File: src/rtl/dram_pkg.sv
// Shared types for the DRAM bank model: command/state enums, error codes,
// the read-pipeline slot and a small helper for sizing timers.
package dram_pkg;

   localparam int NUM_BANKS = 16;

   typedef enum logic [2:0] {
      CMD_ACT = 3'd0,
      CMD_PRE = 3'd1,
      CMD_RD  = 3'd2,
      CMD_WR  = 3'd3,
      CMD_REF = 3'd4
   } e_dram_cmd_type;

   typedef enum logic [1:0] {
      BANK_IDLE,
      BANK_ACTIVATING,
      BANK_ACTIVE,
      BANK_PRECHARGING
   } e_bank_state;

   localparam logic [2:0] ERR_NONE         = 3'd0;
   localparam logic [2:0] ERR_ACT_NOT_IDLE = 3'd1;
   localparam logic [2:0] ERR_NOT_OPEN     = 3'd2;
   localparam logic [2:0] ERR_BANK_BUSY    = 3'd3;
   localparam logic [2:0] ERR_REF_NOT_IDLE = 3'd4;
   localparam logic [2:0] ERR_REFRESHING   = 3'd5;

   typedef struct packed {
      logic        valid;
      logic [1:0]  bg;
      logic [1:0]  bank;
      logic [15:0] row;
      logic [9:0]  col;
   } rd_slot_t;

   function automatic int max_of4(input int a, input int b, input int c, input int d);
      int m;
      m = a;
      if (b > m) m = b;
      if (c > m) m = c;
      if (d > m) m = d;
      return m;
   endfunction

endpackage

File: src/rtl/dram_bank_fsm.sv
// One DRAM bank: IDLE/ACTIVATING/ACTIVE/PRECHARGING with a saturating timer
// and an open-row register. Only legal act/pre strobes reach this block.
module dram_bank_fsm
   import dram_pkg::*;
#(
   parameter int T_RCD = 24,
   parameter int T_RP  = 24,
   parameter int TW    = 9
)
(
   input  logic        clk,
   input  logic        rst_n,
   input  logic        act,
   input  logic        pre,
   input  logic [15:0] act_row,
   output e_bank_state state,
   output logic [15:0] open_row
);

   e_bank_state    state_next;
   logic [TW-1:0]  timer;
   logic [TW-1:0]  timer_next;
   logic [15:0]    row_next;

   always_ff @(posedge clk or negedge rst_n) begin
      if (!rst_n) begin
         state    <= BANK_IDLE;
         timer    <= '0;
         open_row <= '0;
      end else begin
         state    <= state_next;
         timer    <= timer_next;
         open_row <= row_next;
      end
   end

   // The timer is loaded with delay-1 so the new state is visible exactly
   // delay cycles after the command; a delay of 1 skips the transient state.
   always_comb begin
      state_next = state;
      timer_next = (timer != '0) ? timer - 1'b1 : '0;
      row_next   = open_row;
      case (state)
         BANK_IDLE: begin
            if (act) begin
               row_next = act_row;
               if (T_RCD == 1) begin
                  state_next = BANK_ACTIVE;
               end else begin
                  state_next = BANK_ACTIVATING;
                  timer_next = TW'(T_RCD - 1);
               end
            end
         end
         BANK_ACTIVATING: begin
            if (timer <= TW'(1)) state_next = BANK_ACTIVE;
         end
         BANK_ACTIVE: begin
            if (pre) begin
               if (T_RP == 1) begin
                  state_next = BANK_IDLE;
               end else begin
                  state_next = BANK_PRECHARGING;
                  timer_next = TW'(T_RP - 1);
               end
            end
         end
         BANK_PRECHARGING: begin
            if (timer <= TW'(1)) state_next = BANK_IDLE;
         end
         default: state_next = BANK_IDLE;
      endcase
   end

endmodule

File: config.mk
export PLATFORM = asap7
export DESIGN_NAME = dram_bank_fsm
export DESIGN_NICKNAME = d
export VERILOG_FILES = /design/src/rtl/dram_pkg.sv /design/src/rtl/dram_bank_fsm.sv
export SDC_FILE = /design/constraint.sdc
export NUM_CORES = 1
export LEC_CHECK = 0
export BUFFER_PORTS_ARGS = -buffer_cell BUFx2_ASAP7_75t_R
export CORE_ASPECT_RATIO = 0.8
export CORE_MARGIN = 2.5
export CORE_UTILIZATION = 52
export CORNER = BC
export CTS_CLUSTER_SIZE = 12
export DETAILED_ROUTE_END_ITERATION = 8
export GPL_TIMING_DRIVEN = 0
export HOLD_SLACK_MARGIN = 5.0
export PLACE_DENSITY = 0.8
export SKIP_LAST_GASP = 1
export SLEW_MARGIN = 25
export SYNTH_ARGS = -nofsm -noshare
export SYNTH_HDL_FRONTEND = slang
export SYNTH_SLANG_ARGS = --single-unit
File: constraint.sdc
# times in ps, capacitances in fF
create_clock -name clk -period 250 [get_ports clk]
set_clock_uncertainty 20 [all_clocks]
set_input_delay 25 -clock clk [delete_from_list [all_inputs] [get_ports clk]]
set_output_delay 25 -clock clk [all_outputs]
set_load 0.5 [all_outputs]
* Word-level counts from Yosys, hierarchy flattened
Cells that the tools add are included.
** Storage, ports and cells
- Register bits :: 27
- Output and inout bits :: 18
** Cells by class
- Equal/unequal tests :: 7
- Add/subtract/negate cells :: 1
- Reduce and logical (&&, ||, !) cells :: 4
- $lt $le $gt $ge :: 1
- Mux-type cells :: 9
** Operators by type and width (count)
- 2-to-1 mux 9 bit :: 3
- case mux 9 bit (2 select lines) :: 1
- <= comparator 9 x 1 -> 1 bit, second input constant :: 1
- nonzero test 9 bit :: 1
- subtractor 9 x 1 -> 9 bit, second input constant :: 1
- 2-to-1 mux 2 bit :: 4
- != test 2 bit, second input constant :: 4
- case mux 2 bit (4 select lines) :: 1
- equality test 2 bit, second input constant :: 2
- AND reduction 4 bit :: 1
- equality test 2 x 1 -> 1 bit, second input constant :: 1
- logical NOT 2 bit :: 1
- AND reduction 2 bit :: 1

* Longest topological paths before layout
Gate-level depths: netlist of run 1.
- Word-level depth :: 4
- Mapped depth :: 5

* Least setup slack after synthesis of run 1
Ideal clock, no wire load.
- Path kind :: register to register
- From :: register timer[1]
- To :: register timer[7]
- Cell stages (with the launch flop) :: 5
- Path slack :: 63.9 ps
- Required time :: 215.2 ps
- Buffers on the path :: 0
- Library setup time :: 14.8 ps
- Data arrival time :: 151.3 ps
- Cells stage by stage :: DFFASRHQNx1 -> AND4x2 -> AND4x1 -> XNOR2x1 -> AND3x2
** Between the ends
- Word-level cells in the longest chain between the ends :: 4
** RTL lines
- start, declared :: RTL line dram_bank_fsm.sv:21 : logic [TW-1:0] timer;
- start signal, assigned :: RTL line dram_bank_fsm.sv:32 : timer <= timer_next;
- subtractor 9 x 1 -> 9 bit / nonzero test 9 bit (equally long branches) :: RTL line dram_bank_fsm.sv:41 : timer_next = (timer != '0) ? timer - 1'b1 : '0;
- 2-to-1 mux 9 bit (*) :: RTL line dram_bank_fsm.sv:41
- 2-to-1 mux 9 bit (on tied branches) :: RTL line dram_bank_fsm.sv:59, dram_bank_fsm.sv:45
- case mux 9 bit (2 select lines) (*) :: RTL line dram_bank_fsm.sv:43 : case (state)
- net timer_next[7] :: RTL line dram_bank_fsm.sv:22 : logic [TW-1:0] timer_next;
The timed path passes the listed nets; every way through them passes the cells marked *.
A chain may end at the register's enable or synchronous reset.

* Final worst setup path of run 1
- From :: register timer[1]
- To :: register timer[6]
The elaborated chain is that of the path after synthesis.

==> results.sh, run 1 <==
export IMPL_ctsHtreeMaxLevel=1
export IMPL_cts_sinks=27
export IMPL_root_buffer="BUFx2"
export IMPL_postCtsSetupBuffers=0
export IMPL_grt_pass1_vias=1382
export IMPL_period_minus_slack_ps=202
export IMPL_ys_seq_elements=27
export IMPL_grtUsageTotal_pct=4.44
export IMPL_grt_max_degree=28
export IMPL_die_h_um=10.3
export IMPL_outcome="complete, no violations"
export IMPL_max_slew_margin_rel_pct=73.8
export IMPL_crit_chain="AND4x2 > AND3x1 > XNOR2x2 > AND3x2"
export IMPL_final_cell_mix="78 x BUFx2, 27 x DFFASRHQNx1, 27 x TIEHIx1"
export IMPL_area_growth_pct=44.1
export IMPL_start_util_pct=56.8
export IMPL_cp_required_ps=255
export IMPL_n_antenna_cell=0
export IMPL_die_w_um=11.6
export IMPL_regArea_um2=10.2
export IMPL_io_buffers=37
export IMPL_drv_slew=0
export IMPL_syn_area_um2=18.0
export IMPL_clk_pin_slew_worst_paths_ps=33
export IMPL_leakagePower_nw=12.6
export IMPL_clk_latency_ps=39
export IMPL_power_density_nw_per_um2=29000
export IMPL_routedWlPerCell_um=1.69
export IMPL_gp_congestion=0.496
export IMPL_clk_path_buf_depth=2
export IMPL_drtIter0Drc=27
export IMPL_die_area_um2=119
export IMPL_rsz0062_at_grt="no"
export IMPL_synthCells=119
export IMPL_route_detailed_drc=0
export IMPL_cp_slowest_cell="DFFASRHQNx1"
export IMPL_ys_seq_area_share_pct=56.8
export IMPL_ys_types=21
export IMPL_multi_input_area_um2=6.59
export IMPL_viasPerCell=5.64
export IMPL_final_period_utilization_pct=80.8
export IMPL_path_delay_family="simple AND/OR/NAND/NOR gates"
export IMPL_tightest_slew_ps=83.7
export IMPL_grt_pass1_wl_um=684
export IMPL_peakVddDrop_v=0.00701
export IMPL_timing_max_cap_violations=0
export IMPL_arrival_ps=207
export IMPL_vias=1454
export IMPL_endpoint_kind="flop"
export IMPL_max_freq_mhz=4950
export IMPL_final_util_pct=81.9
export IMPL_cp_start_kind="flop"
export IMPL_cts_buffers=3
export IMPL_row_count=18
export IMPL_slowest_delay_ps=62
export IMPL_hold_violations=0
export IMPL_crit_type="flop to flop"
export IMPL_final_common_cell="BUFx2"
export IMPL_path_max_fanout=6
export IMPL_pin_count=38
export IMPL_ant_nets=0
export IMPL_crit_buf_inv=0
export IMPL_yosys_warnings=1
export IMPL_avgSynthCellArea_um2=0.152
export IMPL_setup_viol=0
export IMPL_setup_tns_ps=0
export IMPL_dr_pass1_iters=3
export IMPL_overflow=0
export IMPL_cts_tree="built"
export IMPL_drt_total_wl_um=435
export IMPL_dp_hpwl_um=310
export IMPL_nFillCells=146
export IMPL_drive_gt1_share_pct=50.9
export IMPL_coreArea_um2=31.8
export IMPL_hp_class="input port to flop"
export IMPL_fin_nets=243
==> layer usage <==
layer	share of wire, %	wire [µm]	vias to the layer above	GRT usage [%]
M3	48	208	99	8.73
M7	0	0	-	0
M6	0	0	0	0
M4	13	55	30	2.79
M2	32	140	772	8.00
M1	-	-	553	-
M5	7.1	31	0	2.35
==> cell families after synthesis <==
logic type,share of synthesized area (%)
AOI/OAI and AO/OA,13.9
and+or+nand+nor,19.0
buffers and inverters,6.47
other,0.243
xor gates and xnor gates,3.64
DFF,56.8
==> per-stage QoR <==
step | hold WS, ps | instances | setup WS [ps] | total power [W] | cell area, µm²
finish | 9.26 | 258 | 48.1 | 0.000754 | 26.0
global route | 8.43 | 258 | 43.7 | 0.000780 | 26.0
CTS | 7.89 | 258 | 48.7 | 0.000755 | 26.0
detailed placement | 19.5 | 218 | 55.2 | 0.000653 | 22.9
global placement | 19.2 | 218 | 59.5 | 0.000645 | 22.9
floorplan | -11.9 | 145 | 63.9 | 0.000556 | 19.2
==> sequential cells by signal (all words and copies together), names as in the netlist <==
register	count
open_row	16
timer	9
state	2
==> cell usage after synthesis <==
master       instances  area, µm²
XNOR2x1              1      0.175
XNOR2x2              3      0.481
AOI21x1              2      0.233
AOI211x1             1      0.175
AND4x1               3      0.306
NAND2x1              2      0.175
TIEHIx1              1     0.0437
OA211x2              1      0.117
AND2x2              16       1.40
BUFx2                2      0.146
AO21x1              18       1.57
NOR2x1               2      0.175
AND3x1               4      0.350
DFFASRHQNx1         27       10.2
OA21x2               4      0.408
INVx1               20      0.875
OR3x1                2      0.175
OR2x2                6      0.525
AND3x2               2      0.204
BUFx6f               1      0.146
AND4x2               1      0.117
==> final cells by class <==
cell class                      count  area share, %
Buffer                              3           1.12
Clock buffer                        4           1.74
Inverter                           20           3.37
Multi-Input combinational cell     68           25.4
Sequential cell                    27           39.4
Tap cell                           36           4.04
Tie cell                           27           4.54
Timing Repair Buffer               73           20.5
==> power breakdown <==
group          switching [W]  internal, W
sequential         0.0000495     0.000267
clock              0.0000485    0.0000437
combinational       0.000144     0.000201
==> final timing paths <==
path | from | end | slack (ps) | cells after the start
max | timer[1]$_DFF_PN0_ | timer[6]$_DFF_PN0_ | 48 | 4
min | pre | state[0]$_DFFE_PN0P_ | 9 | 4
max reg2reg | timer[1]$_DFF_PN0_ | timer[6]$_DFF_PN0_ | 48 | 4
min reg2reg | timer[8]$_DFF_PN0_ | timer[8]$_DFF_PN0_ | 20 | 1
max in group asynchronous | rst_n | open_row[14]$_DFFE_PN0P_ | 179 | 4
min in group asynchronous | rst_n | timer[4]$_DFF_PN0_ | 10 | 4
==> tightest hold or removal path: stages <==
cell and delay, ps:
BUFx2 11, BUFx2 12, AO21x1 16, OA21x2 17
==> timing repair <==
action | 4_1_cts | 5_1_grt
hold endpoints to repair | 48 | 0
gates resized for setup | 0 | 0
hold buffers | 36 | 0
(Power assumes the default switching activity.)
==> run 2: changes to the inputs <==
--- a/config.mk
+++ b/config.mk
@@ -5,16 +5,17 @@
 export SDC_FILE = /design/constraint.sdc
 export NUM_CORES = 1
 export LEC_CHECK = 0
+export ABC_AREA = 1
 export BUFFER_PORTS_ARGS = -buffer_cell BUFx2_ASAP7_75t_R
 export CORE_ASPECT_RATIO = 0.8
 export CORE_MARGIN = 2.5
-export CORE_UTILIZATION = 52
+export CORE_UTILIZATION = 48
 export CORNER = BC
 export CTS_CLUSTER_SIZE = 12
 export DETAILED_ROUTE_END_ITERATION = 8
 export GPL_TIMING_DRIVEN = 0
 export HOLD_SLACK_MARGIN = 5.0
-export PLACE_DENSITY = 0.8
+export PLACE_DENSITY = 0.77
 export SKIP_LAST_GASP = 1
 export SLEW_MARGIN = 25
 export SYNTH_ARGS = -nofsm -noshare
==> constraint.sdc (replaced) <==
# times in ps, capacitances in fF
create_clock -name clk -period 180 [get_ports clk]
set_clock_uncertainty 20 [all_clocks]
set_input_delay 18 -clock clk [delete_from_list [all_inputs] [get_ports clk]]
set_output_delay 18 -clock clk [all_outputs]
set_load 0.5 [all_outputs]
==> results.sh, run 2 <==
export IMPL_power_switching_w=0.000446
export IMPL_largest_reg_flops=16
export IMPL_highest_layer="M5"
export IMPL_die_w_um=12.0
export IMPL_seqPwrFrac_pct=38.6
export IMPL_clk_latency_ps=37
export IMPL_ys_types=21
export IMPL_grt_pass1_vias=1637
export IMPL_async_reset_ff_share_pct=100
export IMPL_p_clk_share_pct=10.8
export IMPL_cp_required_ps=187
export IMPL_coreArea_um2=37.6
export IMPL_slowest_delay_ps=58
export IMPL_grt_pass1_wl_um=778
export IMPL_endpoint_kind="flop"
export IMPL_routedWlPerCell_um=1.58
export IMPL_ys_seq_elements=27
export IMPL_synth_compound_area_share_pct=14.1
export IMPL_grtUsageTotal_pct=4.69
export IMPL_final_common_cell="BUFx2"
export IMPL_fin_nets=293
export IMPL_pin_count=38
export IMPL_ctsHtreeMaxLevel=1
export IMPL_hp_class="input port to flop"
export IMPL_p_sw_share_pct=36.8
export IMPL_synth_comb_area_leader="simple AND/OR/NAND/NOR gates"
export IMPL_max_slew_margin_rel_pct=72.4
export IMPL_final_cell_mix="112 x BUFx2, 27 x DFFASRHQNx1, 27 x TIEHIx1"
export IMPL_synthCells=129
export IMPL_yosys_top_cells_area="DFFASRHQNx1 54%, NOR2x1 10%, AO21x1 9.2%"
export IMPL_n_antenna_cell=0
export IMPL_timing_max_cap_violations=0
export IMPL_nFillCells=170
export IMPL_synth_commonest_cells="27 x DFFASRHQNx1, 24 x INVx1, 22 x NOR2x1, 20 x AO21x1, 6 x NAND2x1"
export IMPL_viasPerCell=5.15
export IMPL_io_buffers=37
export IMPL_instances_no_fill=312
export IMPL_outcome="complete, no violations"
export IMPL_gp_congestion=0.538
export IMPL_peakVddDrop_v=0.0122
export IMPL_yosysMostFrequentCell="DFFASRHQNx1"
export IMPL_avgSynthCellArea_um2=0.148
export IMPL_wl_m3_um=257
export IMPL_drtIter0Drc=46
export IMPL_vias=1606
export IMPL_ant_nets=0
export IMPL_crit_chain="NAND2x2 > INVx1 > NAND2x1 > XOR2x2 > NOR2x2"
export IMPL_dpl_cell_count=232
export IMPL_leakagePower_nw=14.3
export IMPL_drt_total_wl_um=492
export IMPL_tightest_slew_ps=88.2
export IMPL_dp_hpwl_um=309
export IMPL_internal_power_w=0.000766
export IMPL_regArea_um2=10.2
export IMPL_dr_pass1_iters=2
export IMPL_wl_m4_um=44
export IMPL_reg_top3="open_row: 16 flops, timer: 9 flops, state: 2 flops"
export IMPL_cts_sinks=27
export IMPL_power_w=0.00121
export IMPL_place_area_um2=24.1
export IMPL_final_period_utilization_pct=96.4
export IMPL_clk_path_buf_depth=2
export IMPL_synthSimpleGateAreaFrac_pct=19.7
export IMPL_arrival_ps=181
export IMPL_synth_adder_area_share_pct=0
export IMPL_max_freq_mhz=5760
export IMPL_grt_max_degree=28
export IMPL_m2_length_um=157
export IMPL_synth_top_area_cell="DFFASRHQNx1"
export IMPL_clk_pin_slew_worst_paths_ps=35
export IMPL_overflow=0
export IMPL_start_util_pct=50.7
export IMPL_die_area_um2=128
export IMPL_multi_input_area_um2=7.30
export IMPL_fin_area_um2=30.2
export IMPL_ys_seq_area_share_pct=53.7
export IMPL_ys_flop_type="DFFASRHQNx1"
export IMPL_area_growth_pct=58.3
export IMPL_period_minus_slack_ps=174
export IMPL_drive_gt1_share_pct=50.0
export IMPL_rsz0062_at_grt="no"
export IMPL_cts_tree="built"
export IMPL_drv_slew=0
export IMPL_cp_start_kind="flop"
export IMPL_path_max_fanout=4
export IMPL_setup_viol=0
export IMPL_cts_buffers=3
export IMPL_synth_top_area_share_pct=53.7
export IMPL_syn_area_um2=19.1
export IMPL_largest_register="open_row"
export IMPL_power_density_nw_per_um2=40200
export IMPL_yosys_warnings=1
export IMPL_cp_slowest_cell="DFFASRHQNx1"
export IMPL_crit_type="flop to flop"
export IMPL_comb_power_share_pct=50.6
export IMPL_synth_xor_area_share_pct=4.20
export IMPL_die_h_um=10.6
export IMPL_row_count=20
export IMPL_root_buffer="BUFx2"
export IMPL_route_detailed_drc=0
export IMPL_hold_violations=0
-- run 2: cell types whose count changed in the layout (fill, tap and decap cells not counted), moves of 4 or more --
cell / previous run / this run
BUFx2: 78 / 112
NOR2x1: 2 / 22
AND2x2: 16 / 2
BUFx3: 0 / 7
OR2x2: 6 / 0
OAI21x1: 0 / 5
INVx1: 20 / 24
OA21x2: 4 / 0
XOR2x2: 0 / 4
-- run 2: cell type report --
cell class,count,area share [%]
sequential,27,33.9
timing repair buffer,113,27.5
multi-input combinational,71,24.2
inverter,26,3.91
tie,27,3.91
tap,40,3.86
clock buffer,4,1.50
buffer,4,1.21
-- run 2: path summary, 6_finish.rpt --
path / start / endpoint / slack [ps] / depth (start not counted)
max: timer[1]$_DFF_PN0_ / timer[6]$_DFF_PN0_ / 6 / 5
min: act / open_row[1]$_DFFE_PN0P_ / 8 / 5
max reg2reg: timer[1]$_DFF_PN0_ / timer[6]$_DFF_PN0_ / 6 / 5
min reg2reg: open_row[0]$_DFFE_PN0P_ / open_row[0]$_DFFE_PN0P_ / 33 / 2
max in group asynchronous: rst_n / open_row[7]$_DFFE_PN0P_ / 105 / 5
min in group asynchronous: rst_n / state[0]$_DFFE_PN0P_ / 12 / 5
-- run 2: metrics by stage --
step	hold WS [ps]	utilization, %	TNS (ps)	worst slack (ps)
final	8.10	80.3	0	6.47
after detailed placement	12.9	64.0	-0.876	-0.655
after global routing	6.98	80.3	0	1.14
after CTS	7.84	79.4	0	0.442
after global placement	12.8	64.0	0	1.98
after floorplan	-18.9	-	0	9.06
-- run 2: cells by family after synthesis --
family	count (synthesis)
simple gates	38
xor+xnor	5
buf+inv	30
compound gates	28
flops	27
other cells	1
-- run 2: timing repair --
action                                  4_1_cts  5_1_grt
resized for setup                             0        1
endpoints found under the setup margin        4        5
endpoints found under the hold margin        51        0
pin swaps                                     0        1
hold buffers                                 71        0
setup buffers                                 2        3
-- run 2: critical path: cells and delay by family (launching register included) --
kind	cells	cell delay [ps]
simple gates	3	45
buf+inv	1	12
flops	1	58
xor+xnor	1	27
-- run 2: routing by layer --
layer / track usage, % / vias up
M7: 0 / -
M3: 10.5 / 100
M4: 1.43 / 30
M1: - / 645
M5: 2.37 / 0
M6: 0 / 0
M2: 8.48 / 831
-- run 2: power by group through the flow --
stage / Combinational, W / Sequential (W) / Clock [W]
finish: 0.000613 / 0.000469 / 0.000131
floorplan: 0.000396 / 0.000471 / 0
CTS: 0.000583 / 0.000470 / 0.000131
detailed placement: 0.000529 / 0.000481 / 0
global route: 0.000644 / 0.000474 / 0.000137
global placement: 0.000521 / 0.000478 / 0
==> run 3: changes to the inputs <==
--- a/config.mk
+++ b/config.mk
@@ -5,17 +5,16 @@
 export SDC_FILE = /design/constraint.sdc
 export NUM_CORES = 1
 export LEC_CHECK = 0
-export ABC_AREA = 1
 export BUFFER_PORTS_ARGS = -buffer_cell BUFx2_ASAP7_75t_R
 export CORE_ASPECT_RATIO = 0.8
 export CORE_MARGIN = 2.5
-export CORE_UTILIZATION = 48
+export CORE_UTILIZATION = 47
 export CORNER = BC
 export CTS_CLUSTER_SIZE = 12
 export DETAILED_ROUTE_END_ITERATION = 8
 export GPL_TIMING_DRIVEN = 0
 export HOLD_SLACK_MARGIN = 5.0
-export PLACE_DENSITY = 0.77
+export PLACE_DENSITY = 0.76
 export SKIP_LAST_GASP = 1
 export SLEW_MARGIN = 25
 export SYNTH_ARGS = -nofsm -noshare
==> results.sh, run 3 (synthesis gave the netlist of run 1 again) <==
export IMPL_outcome="complete, no violations"
export IMPL_area_growth_pct=54.7
export IMPL_largest_register="open_row"
export IMPL_seqPwrFrac_pct=38.4
export IMPL_dr_pass1_iters=2
export IMPL_die_area_um2=126
export IMPL_grt_pass1_wl_um=742
export IMPL_max_slew_margin_rel_pct=73.4
export IMPL_power_w=0.00110
export IMPL_internal_power_w=0.000752
export IMPL_power_switching_w=0.000349
export IMPL_place_area_um2=23.0
export IMPL_period_minus_slack_ps=180
export IMPL_grt_pass1_vias=1572
export IMPL_peakVddDrop_v=0.0112
export IMPL_clk_pin_slew_worst_paths_ps=34
export IMPL_final_cell_mix="93 x BUFx2, 27 x DFFASRHQNx1, 27 x TIEHIx1"
export IMPL_io_buffers=37
export IMPL_cp_start_kind="flop"
export IMPL_ctsHtreeMaxLevel=1
export IMPL_gp_congestion=0.519
export IMPL_ant_nets=0
export IMPL_final_period_utilization_pct=99.9
export IMPL_drv_slew=0
export IMPL_grtUsageTotal_pct=4.61
export IMPL_routedWlPerCell_um=1.66
export IMPL_cts_buffers=3
export IMPL_p_clk_share_pct=11.7
export IMPL_fin_area_um2=27.9
export IMPL_crit_type="flop to flop"
export IMPL_path_max_fanout=3
export IMPL_comb_power_share_pct=49.9
export IMPL_clk_latency_ps=38
export IMPL_p_sw_share_pct=31.7
export IMPL_endpoint_kind="flop"
export IMPL_drtIter0Drc=24
export IMPL_setup_viol=0
export IMPL_hold_violations=0
export IMPL_overflow=0
export IMPL_die_h_um=10.5
export IMPL_hp_class="input port to flop"
export IMPL_largest_reg_flops=16
export IMPL_route_detailed_drc=0
export IMPL_power_density_nw_per_um2=39500
export IMPL_leakagePower_nw=14.1
export IMPL_cts_sinks=27
export IMPL_clk_path_buf_depth=2
export IMPL_rsz0062_at_grt="yes"
export IMPL_pin_count=38
export IMPL_viasPerCell=5.49
export IMPL_drt_total_wl_um=472
export IMPL_start_util_pct=51.3
export IMPL_cts_tree="built"
export IMPL_timing_max_cap_violations=0
export IMPL_root_buffer="BUFx2"
export IMPL_coreArea_um2=35.2
export IMPL_dp_hpwl_um=319
export IMPL_n_antenna_cell=0
export IMPL_fin_nets=267
export IMPL_row_count=19
export IMPL_die_w_um=11.9
export IMPL_vias=1560
export IMPL_arrival_ps=184
export IMPL_drive_gt1_share_pct=56.1
export IMPL_grt_max_degree=28
export IMPL_cp_required_ps=184
export IMPL_tightest_slew_ps=85.0
export IMPL_final_common_cell="BUFx2"
export IMPL_max_freq_mhz=5560
export IMPL_reg_top3="open_row: 16 flops, timer: 9 flops, state: 2 flops"
run 3: timing repair:
action / 4_1_cts / 5_1_grt
endpoints found under the hold margin: 49 / 4
setup endpoints to repair: 10 / 7
hold buffers: 50 / 2
setup buffers: 8 / 1
pin swaps: 1 / 2
gates resized for setup: 0 / 2
run 3: path summary, 6_finish.rpt:
kind	startpoint	endpoint	slack, ps	depth (start not counted)
hold / removal	act_row[7]	open_row[7]$_DFFE_PN0P_	7	5
min in group asynchronous	rst_n	timer[4]$_DFF_PN0_	13	5
hold reg to reg	timer[8]$_DFF_PN0_	timer[8]$_DFF_PN0_	20	1
setup reg to reg	timer[2]$_DFF_PN0_	timer[7]$_DFF_PN0_	0.09	4
max in group asynchronous	rst_n	open_row[11]$_DFFE_PN0P_	106	5
setup / recovery	timer[2]$_DFF_PN0_	timer[7]$_DFF_PN0_	0.09	4
run 3: power by group through the flow:
stage               Clock [W]  Sequential (W)  Combinational, W
floorplan                   0        0.000438          0.000334
global placement            0        0.000444          0.000452
detailed placement          0        0.000447          0.000460
CTS                  0.000130        0.000421          0.000552
global route         0.000135        0.000429          0.000576
finish               0.000129        0.000423          0.000549
run 3: metal layers:
| metal | up-vias | GRT usage [%] | routed length (µm) | share of wire [%] |
|---|---|---|---|---|
| M7 | - | 0 | 0 | 0 |
| M6 | 0 | 0 | 0 | 0 |
| M5 | 0 | 1.37 | 29 | 6.1 |
| M4 | 25 | 2.79 | 56 | 12 |
| M3 | 108 | 9.87 | 240 | 51 |
| M2 | 826 | 8.35 | 146 | 31 |
| M1 | 601 | - | - | - |
run 3: layout make-up:
cell class | instances | area (µm²)
multi-input cells | 68 | 6.60
repair buffers | 98 | 7.28
clock buffers | 4 | 0.452
plain buffers | 2 | 0.160
flip-flops and latches | 27 | 10.2
inverters | 20 | 0.875
fillers | 146 | 7.29
well taps | 38 | 1.11
tie cells | 27 | 1.18
run 3: metrics by stage:
stage | worst slack, ps | hold WS, ps | instances | utilization, % | setup TNS [ps]
6_report | 0.0929 | 6.58 | 284 | 79.3 | 0
5_1_grt | -2.11 | 5.63 | 284 | 79.3 | -2.11
4_1_cts | -1.86 | 5.01 | 282 | 78.9 | -2.45
3_5_place_dp | -13.1 | 14.3 | 220 | 65.3 | -25.1
3_3_place_gp | -10.4 | 13.6 | 220 | 65.3 | -20.4
2_1_floorplan | -6.09 | -18.9 | 145 | - | -11.6
run 3: worst max-delay path, stage by stage (launching register included):
cell	delay [ps]
DFFASRHQNx1	49
AND4x2	31
AND4x1	27
XNOR2x1	17
AND3x2	21
